**config.mk**
```make
export PLATFORM = ihp-sg13g2
export DESIGN_NAME = cnn_frame_sequencer_flat
export DESIGN_NICKNAME = d
export VERILOG_FILES = /design/src/rtl/cnn_frame_sequencer_if.sv /design/src/rtl/cnn_frame_sequencer.sv /design/src/flat_wrapper.sv
export SDC_FILE = /design/constraint.sdc
export NUM_CORES = 1
export LEC_CHECK = 0
export ABC_CLOCK_PERIOD_IN_PS = 2500
export BUFFER_PORTS_ARGS = -buffer_cell sg13g2_buf_2
export CAP_MARGIN = 20
export CORE_MARGIN = 20
export CORE_UTILIZATION = 55
export DETAILED_ROUTE_END_ITERATION = 10
export HOLD_SLACK_MARGIN = 0.06
export PLACE_DENSITY = 0.91
export SLEW_MARGIN = 30
export SYNTH_ARGS = -nofsm -noshare
export SYNTH_HDL_FRONTEND = slang
export SYNTH_SLANG_ARGS = --single-unit
export TNS_END_PERCENT = 20
```
**constraint.sdc**
```tcl
create_clock -name clk -period 2.5 [get_ports clk]
set_input_delay 0.25 -clock clk [delete_from_list [all_inputs] [get_ports clk]]
set_output_delay 0.25 -clock clk [all_outputs]
set_load 0.05 [all_outputs]
```
**src/rtl/cnn_frame_sequencer_if.sv**
```systemverilog
`default_nettype none
// ============================================================================
// Module   : cnn_frame_sequencer_if
// Purpose  : Bundles the command, source pixel, conv pipeline, DNN result and
//            status signals of the CNN frame sequencer.
//            master : environment side (drives command/source/result inputs)
//            slave  : sequencer side (drives pipeline/result/status outputs)
// Signals  : start, num_frames                 - run command
//            src_valid, src_data, src_ready    - pixel source handshake
//            pipe_valid, pipe_data, pipe_ready - conv pipeline handshake
//            pipe_res                          - pipeline clear pulse
//            res_valid, res_data, res_done     - DNN result interface
//            out_valid, out_data, out_frame    - captured result
//            busy, done, timeout_err           - status
// Revision : 1.0 - initial release
// ============================================================================
interface cnn_frame_sequencer_if #(
    parameter int BitSize    = 32,
    parameter int NumOutputs = 2
);
    logic                           start;
    logic [7:0]                     num_frames;
    logic                           src_valid;
    logic [BitSize-1:0]             src_data;
    logic                           src_ready;
    logic                           pipe_ready;
    logic                           pipe_valid;
    logic [BitSize-1:0]             pipe_data;
    logic                           pipe_res;
    logic                           res_valid;
    logic [NumOutputs*BitSize-1:0]  res_data;
    logic                           res_done;
    logic                           out_valid;
    logic [NumOutputs*BitSize-1:0]  out_data;
    logic [7:0]                     out_frame;
    logic                           busy;
    logic                           done;
    logic                           timeout_err;

    modport master (
        output start, num_frames, src_valid, src_data, pipe_ready,
               res_valid, res_data, res_done,
        input  src_ready, pipe_valid, pipe_data, pipe_res,
               out_valid, out_data, out_frame, busy, done, timeout_err
    );

    modport slave (
        input  start, num_frames, src_valid, src_data, pipe_ready,
               res_valid, res_data, res_done,
        output src_ready, pipe_valid, pipe_data, pipe_res,
               out_valid, out_data, out_frame, busy, done, timeout_err
    );
endinterface
`default_nettype wire

```
**src/rtl/cnn_frame_sequencer.sv**
```systemverilog
`default_nettype none
// ============================================================================
// Module   : cnn_frame_sequencer
// Purpose  : Frame-level controller in front of the conv/pooling + DNN chain.
//            Per frame: clears the pipeline, gates exactly ImageWidth^2 pixels
//            from the source into the pipeline, then waits (bounded by
//            DrainTimeout) for the DNN to finish, capturing its results.
// Ports    : clk   - clock
//            res_n - synchronous reset, active HIGH
//            bus   - cnn_frame_sequencer_if.slave (command, pixel, result,
//                    status signals)
// Revision : 1.0 - initial release
// ============================================================================
module cnn_frame_sequencer #(
    parameter int BitSize      = 32,
    parameter int ImageWidth   = 8,
    parameter int NumOutputs   = 2,
    parameter int ClearCycles  = 2,
    parameter int DrainTimeout = 1024
) (
    input wire                     clk,
    input wire                     res_n,
    cnn_frame_sequencer_if.slave   bus
);

    localparam int c_pixels = ImageWidth * ImageWidth;
    localparam int c_pix_w  = $clog2(c_pixels + 1);
    localparam int c_clr_w  = $clog2(ClearCycles + 1);
    localparam int c_wait_w = $clog2(DrainTimeout + 1);

    localparam logic [c_pix_w-1:0]  c_last_pix  = c_pix_w'(c_pixels - 1);
    localparam logic [c_clr_w-1:0]  c_last_clr  = c_clr_w'(ClearCycles - 1);
    localparam logic [c_wait_w-1:0] c_last_wait = c_wait_w'(DrainTimeout - 1);

    typedef enum logic [2:0] {
        S_IDLE   = 3'd0,
        S_CLEAR  = 3'd1,
        S_STREAM = 3'd2,
        S_DRAIN  = 3'd3,
        S_NEXT   = 3'd4,
        S_DONE   = 3'd5
    } state_t;

    state_t                         r_state;
    state_t                         w_next_state;

    logic [7:0]                     r_num_frames;
    logic [7:0]                     r_frame_idx;
    logic [c_pix_w-1:0]             r_pix_cnt;
    logic [c_clr_w-1:0]             r_clr_cnt;
    logic [c_wait_w-1:0]            r_wait_cnt;
    logic                           r_pipe_res;
    logic                           r_timeout_err;
    logic                           r_out_valid;
    logic [NumOutputs*BitSize-1:0]  r_out_data;
    logic [7:0]                     r_out_frame;

    logic                           w_stream;
    logic                           w_src_ready;
    logic                           w_transfer;
    logic                           w_timeout;
    logic [8:0]                     w_frame_inc;

    assign w_stream    = (r_state == S_STREAM);
    assign w_src_ready = w_stream & bus.pipe_ready;
    assign w_transfer  = w_src_ready & bus.src_valid;
    // Nine bits so that num_frames = 255 is reached without wrapping.
    assign w_frame_inc = {1'b0, r_frame_idx} + 9'd1;

    // ------------------------------------------------------------------------
    // Next-state logic
    // ------------------------------------------------------------------------
    always_comb begin
        w_next_state = r_state;
        w_timeout    = 1'b0;
        case (r_state)
            S_IDLE: begin
                if (bus.start) begin
                    if (bus.num_frames == 8'd0) begin
                        w_next_state = S_DONE;
                    end else begin
                        w_next_state = S_CLEAR;
                    end
                end
            end
            S_CLEAR: begin
                if (r_clr_cnt == c_last_clr) begin
                    w_next_state = S_STREAM;
                end
            end
            S_STREAM: begin
                if (w_transfer && (r_pix_cnt == c_last_pix)) begin
                    w_next_state = S_DRAIN;
                end
            end
            S_DRAIN: begin
                // res_done wins over a coincident timeout.
                if (bus.res_done) begin
                    w_next_state = S_NEXT;
                end else if (r_wait_cnt == c_last_wait) begin
                    w_timeout    = 1'b1;
                    w_next_state = S_NEXT;
                end
            end
            S_NEXT: begin
                if (w_frame_inc == {1'b0, r_num_frames}) begin
                    w_next_state = S_DONE;
                end else begin
                    w_next_state = S_CLEAR;
                end
            end
            S_DONE: begin
                w_next_state = S_IDLE;
            end
            default: begin
                w_next_state = S_IDLE;
            end
        endcase
    end

    // ------------------------------------------------------------------------
    // State register and datapath
    // ------------------------------------------------------------------------
    always_ff @(posedge clk) begin
        if (res_n) begin
            r_state       <= S_IDLE;
            r_num_frames  <= 8'd0;
            r_frame_idx   <= 8'd0;
            r_pix_cnt     <= '0;
            r_clr_cnt     <= '0;
            r_wait_cnt    <= '0;
            r_pipe_res    <= 1'b0;
            r_timeout_err <= 1'b0;
            r_out_valid   <= 1'b0;
            r_out_data    <= '0;
            r_out_frame   <= 8'd0;
        end else begin
            r_state     <= w_next_state;
            // Registered from next state so it is high exactly while in CLEAR.
            r_pipe_res  <= (w_next_state == S_CLEAR);
            r_out_valid <= 1'b0;

            if ((r_state == S_IDLE) && bus.start) begin
                r_num_frames  <= bus.num_frames;
                r_frame_idx   <= 8'd0;
                r_timeout_err <= 1'b0;
            end

            r_clr_cnt  <= (r_state == S_CLEAR) ? r_clr_cnt + 1'b1 : '0;
            r_wait_cnt <= (r_state == S_DRAIN) ? r_wait_cnt + 1'b1 : '0;

            if (r_state == S_CLEAR) begin
                r_pix_cnt <= '0;
            end else if (w_transfer) begin
                r_pix_cnt <= r_pix_cnt + 1'b1;
            end

            if ((r_state == S_DRAIN) && bus.res_valid) begin
                r_out_valid <= 1'b1;
                r_out_data  <= bus.res_data;
                r_out_frame <= r_frame_idx;
            end

            if (w_timeout) begin
                r_timeout_err <= 1'b1;
            end

            if (r_state == S_NEXT) begin
                r_frame_idx <= r_frame_idx + 8'd1;
            end
        end
    end

    // ------------------------------------------------------------------------
    // Outputs
    // ------------------------------------------------------------------------
    assign bus.src_ready   = w_src_ready;
    assign bus.pipe_valid  = w_transfer;
    assign bus.pipe_data   = w_stream ? bus.src_data : '0;
    assign bus.pipe_res    = r_pipe_res;
    assign bus.out_valid   = r_out_valid;
    assign bus.out_data    = r_out_data;
    assign bus.out_frame   = r_out_frame;
    assign bus.busy        = (r_state != S_IDLE);
    assign bus.done        = (r_state == S_DONE);
    assign bus.timeout_err = r_timeout_err;

endmodule
`default_nettype wire

```
**src/flat_wrapper.sv**
```systemverilog
// flat-port wrapper written by rule: the top's interface ports become plain ports
module cnn_frame_sequencer_flat 
#(
    parameter int BitSize      = 32,
    parameter int ImageWidth   = 8,
    parameter int NumOutputs   = 2,
    parameter int ClearCycles  = 2,
    parameter int DrainTimeout = 1024
)
  (clk, res_n, bus_start, bus_num_frames, bus_src_valid, bus_src_data, bus_pipe_ready, bus_res_valid, bus_res_data, bus_res_done, bus_src_ready, bus_pipe_valid, bus_pipe_data, bus_pipe_res, bus_out_valid, bus_out_data, bus_out_frame, bus_busy, bus_done, bus_timeout_err);
  cnn_frame_sequencer_if #(.BitSize(BitSize), .NumOutputs(NumOutputs)) bus_i ();
  input wire clk;
  input wire res_n;
  input wire logic [$bits(bus_i.start)-1:0] bus_start;
  input wire logic [$bits(bus_i.num_frames)-1:0] bus_num_frames;
  input wire logic [$bits(bus_i.src_valid)-1:0] bus_src_valid;
  input wire logic [$bits(bus_i.src_data)-1:0] bus_src_data;
  input wire logic [$bits(bus_i.pipe_ready)-1:0] bus_pipe_ready;
  input wire logic [$bits(bus_i.res_valid)-1:0] bus_res_valid;
  input wire logic [$bits(bus_i.res_data)-1:0] bus_res_data;
  input wire logic [$bits(bus_i.res_done)-1:0] bus_res_done;
  output wire logic [$bits(bus_i.src_ready)-1:0] bus_src_ready;
  output wire logic [$bits(bus_i.pipe_valid)-1:0] bus_pipe_valid;
  output wire logic [$bits(bus_i.pipe_data)-1:0] bus_pipe_data;
  output wire logic [$bits(bus_i.pipe_res)-1:0] bus_pipe_res;
  output wire logic [$bits(bus_i.out_valid)-1:0] bus_out_valid;
  output wire logic [$bits(bus_i.out_data)-1:0] bus_out_data;
  output wire logic [$bits(bus_i.out_frame)-1:0] bus_out_frame;
  output wire logic [$bits(bus_i.busy)-1:0] bus_busy;
  output wire logic [$bits(bus_i.done)-1:0] bus_done;
  output wire logic [$bits(bus_i.timeout_err)-1:0] bus_timeout_err;
  assign bus_i.start = bus_start;
  assign bus_i.num_frames = bus_num_frames;
  assign bus_i.src_valid = bus_src_valid;
  assign bus_i.src_data = bus_src_data;
  assign bus_i.pipe_ready = bus_pipe_ready;
  assign bus_i.res_valid = bus_res_valid;
  assign bus_i.res_data = bus_res_data;
  assign bus_i.res_done = bus_res_done;
  assign bus_src_ready = bus_i.src_ready;
  assign bus_pipe_valid = bus_i.pipe_valid;
  assign bus_pipe_data = bus_i.pipe_data;
  assign bus_pipe_res = bus_i.pipe_res;
  assign bus_out_valid = bus_i.out_valid;
  assign bus_out_data = bus_i.out_data;
  assign bus_out_frame = bus_i.out_frame;
  assign bus_busy = bus_i.busy;
  assign bus_done = bus_i.done;
  assign bus_timeout_err = bus_i.timeout_err;
  cnn_frame_sequencer #(.BitSize(BitSize), .ImageWidth(ImageWidth), .NumOutputs(NumOutputs), .ClearCycles(ClearCycles), .DrainTimeout(DrainTimeout)) u_core (.clk(clk), .res_n(res_n), .bus(bus_i));
endmodule
```
==> reports/summary.txt <==
Outcome -> finished with violations
Failing checks -> max-fanout violations
Avg WL per Cell -> 27.2 um
Most common cell after layout, fill and taps aside -> buf_2
Antenna Nets Post-Route -> 0
Skew-Pair Late Insertion Delay -> 430 ps
WP data required -> 2250 ps
Max-fanout violation count -> 1
Port Buffers -> 221
Core area -> 17200 um^2
Initial antenna violation count -> 0
Final hold viol count -> 0
Total Routed Length -> 29400 um
CP Capture Type -> output pin
Finish-stage setup viols -> 0
# Taps -> 0
Minimum clock period -> 1960 ps
Share of layout cells above drive strength 1 -> 0.256
Period utilization -> 0.785
Vias in the first global route -> 5855
Vias -> 5915
Max-slew violation count -> 0
Peak VDD IR -> 6.88 mV
Pre-CTS setup slack -> 867 ps
GRT overflow -> 0
CTS root buf -> buf_4
Largest net degree at the start of global routing -> 17
Cts bufs inserted -> 49
GPL Wtd Cong -> 0.581
Final clock skew -> 13.9 ps
Ys Warns -> 1
Crit path DAT -> 1710 ps
Library cells used by synthesis -> 33
Diode count -> 0
Fillers -> 558
Nets -> 1179
CTS Buffer Depth -> 3
CTS Sinks -> 114
Drt pass-1 iters -> 5
Clock transition at path regs -> 40 ps
DIE AREA -> 30300 um^2
First-pass GRT wire length -> 44100 um
Initial DRC count -> 375
Setup TNS Final -> 0 ps
Total GRT Usage -> 0.129
Die height -> 174 um
Die width -> 174 um
Pwr dens -> 294 nW/um^2
Most frequent cells in the layout -> buf_2, nand2_1, dfrbpq_1, tiehi, a21oi_1
Crit Path Class -> flip-flop to output pin
Final WS setup -> 538 ps
CP Launch Type -> flip-flop
DRC -> 0
Initial Util -> 0.575
Measured slew at the worst slew-check pin -> 349 ps
CP Max Fanout -> 8
FF+latch count, synth -> 114
Worst min path class -> input pin to flip-flop
Num rows -> 34
Setup Buffers After CTS -> 0
Cells after synthesis -> 608
CTS tree -> built
Number of max-cap violations -> 0
Via density -> 5.48
RSZ-0062 raised after global routing -> false
Slew Limit Headroom -> 0.861
Area delta synth->final -> 49.5%
Leak pwr -> 278 nW
Dpl hpwl -> 18800 um
Avg Inst Size Synth -> 16.3 um^2
I/O pins -> 222
Register area share after synthesis -> 0.564
Mapped cell area -> 9900 um^2
F_max -> 510 MHz
H-Tree Depth -> 5
[power breakdown]
part	total [W]	switching, W	internal, W
registers	0.00249	0.00000879	0.00249
clock network	0.00158	0.000612	0.000966
logic	0.000273	0.000135	0.000138
total	0.00434	0.000755	0.00359
[kinds of logic after synthesis]
family	after synthesis	synth area share
compound gates	111	0.104
xor+xnor	22	0.0323
buf+inv	59	0.0504
flops	114	0.564
mux	1	0.00183
other cells	1	0.000733
simple gates	300	0.247
[per-layer routing]
layer,routed length (um),track usage,vias up
Metal5,0,0,-
Metal4,2020,0.0163,0
Metal3,10600,0.162,255
Metal2,16800,0.367,2772
Metal1,-,-,2888
[worst paths after layout]
| kind | start | to | slack [ps] | depth (start not counted) |
|---|---|---|---|---|
| min reg2reg | u_core.r_clr_cnt[0]$_SDFF_PP0_ | u_core.r_clr_cnt[0]$_SDFF_PP0_ | 290 | 1 |
| max | u_core.r_state[1]$_SDFF_PP0_ | bus_src_ready | 540 | 7 |
| min | bus_src_valid | u_core.r_pix_cnt[0]$_SDFFE_PP0P_ | 170 | 4 |
| max reg2reg | u_core.r_state[1]$_SDFF_PP0_ | u_core.bus.out_data[4]$_SDFFE_PP0P_ | 620 | 8 |
[cell usage after synthesis]
master,instances,area share
a22oi_1,4,0.0044
xnor2_1,12,0.018
nor4_2,1,0.0022
nand2b_1,3,0.0027
mux2_1,1,0.0018
nand4_1,5,0.0055
buf_8,3,0.0071
dfrbpq_1,114,0.56
nand3_1,12,0.011
or2_1,4,0.0037
dlygate4sd2_1,1,0.0015
and3_1,4,0.0051
nand2_1,175,0.13
nor2b_1,6,0.0055
nor3_1,5,0.0046
a221oi_1,1,0.0015
nor4_1,5,0.0055
inv_1,9,0.0049
a21oi_1,95,0.087
buf_1,37,0.027
and2_1,35,0.032
buf_4,3,0.0044
nor2_1,33,0.024
inv_2,1,0.00073
nor2b_2,1,0.0013
buf_2,5,0.0046
nand3b_1,5,0.0064
o21ai_1,9,0.0082
a21o_1,2,0.0026
tiehi,1,0.00073
and4_1,4,0.0059
xor2_1,10,0.015
or3_2,2,0.0029
[stage by stage]
step	util	hold slack, ps	instance area (um^2)	power [W]	instances
floorplan	-	257	10700	0.00262	721
global placement	0.734	271	12600	0.00270	942
detailed placement	0.734	278	12600	0.00270	942
CTS	0.860	153	14800	0.00429	1080
global route	0.860	164	14800	0.00445	1080
finish	0.860	167	14800	0.00434	1080
[worst max-delay path, cell delays in order (launching register included)]
cell and delay, ps:
dfrbpq_1 230, nor2b_2 170, and2_1 150, buf_1 140, buf_1 170, buf_1 170
and2_1 120, buf_2 140
[registers in the layout, summed over array words and instances, names as in the netlist]
| register | cells |
|---|---|
| u_core.bus.timeout_err | 1 |
| u_core.r_state | 3 |
| u_core.r_wait_cnt | 11 |
| u_core.r_clr_cnt | 2 |
| u_core.r_num_frames | 8 |
| u_core.bus.out_valid | 1 |
| u_core.bus.out_data | 64 |
| u_core.r_pix_cnt | 7 |
| u_core.bus.out_frame | 8 |
| u_core.bus.pipe_res | 1 |
| u_core.r_frame_idx | 8 |
[repair_timing]
| item | 4_1_cts | 5_1_grt |
|---|---|---|
| hold buffers | 75 | 0 |
| endpoints found under the hold margin | 74 | 0 |
| resized for setup | 0 | 0 |
[final cells by class]
type	instances	area (um^2)	area share
Tie cell	114	827	0.0559
Timing Repair Buffer	345	3590	0.242
Clock buffer	49	856	0.0579
Inverter	10	56.2	0.00380
Clock inverter	14	76.2	0.00515
Sequential cell	114	5580	0.377
Multi-Input combinational cell	434	3810	0.257
Note: power is estimated with default switching activity, not from simulation.
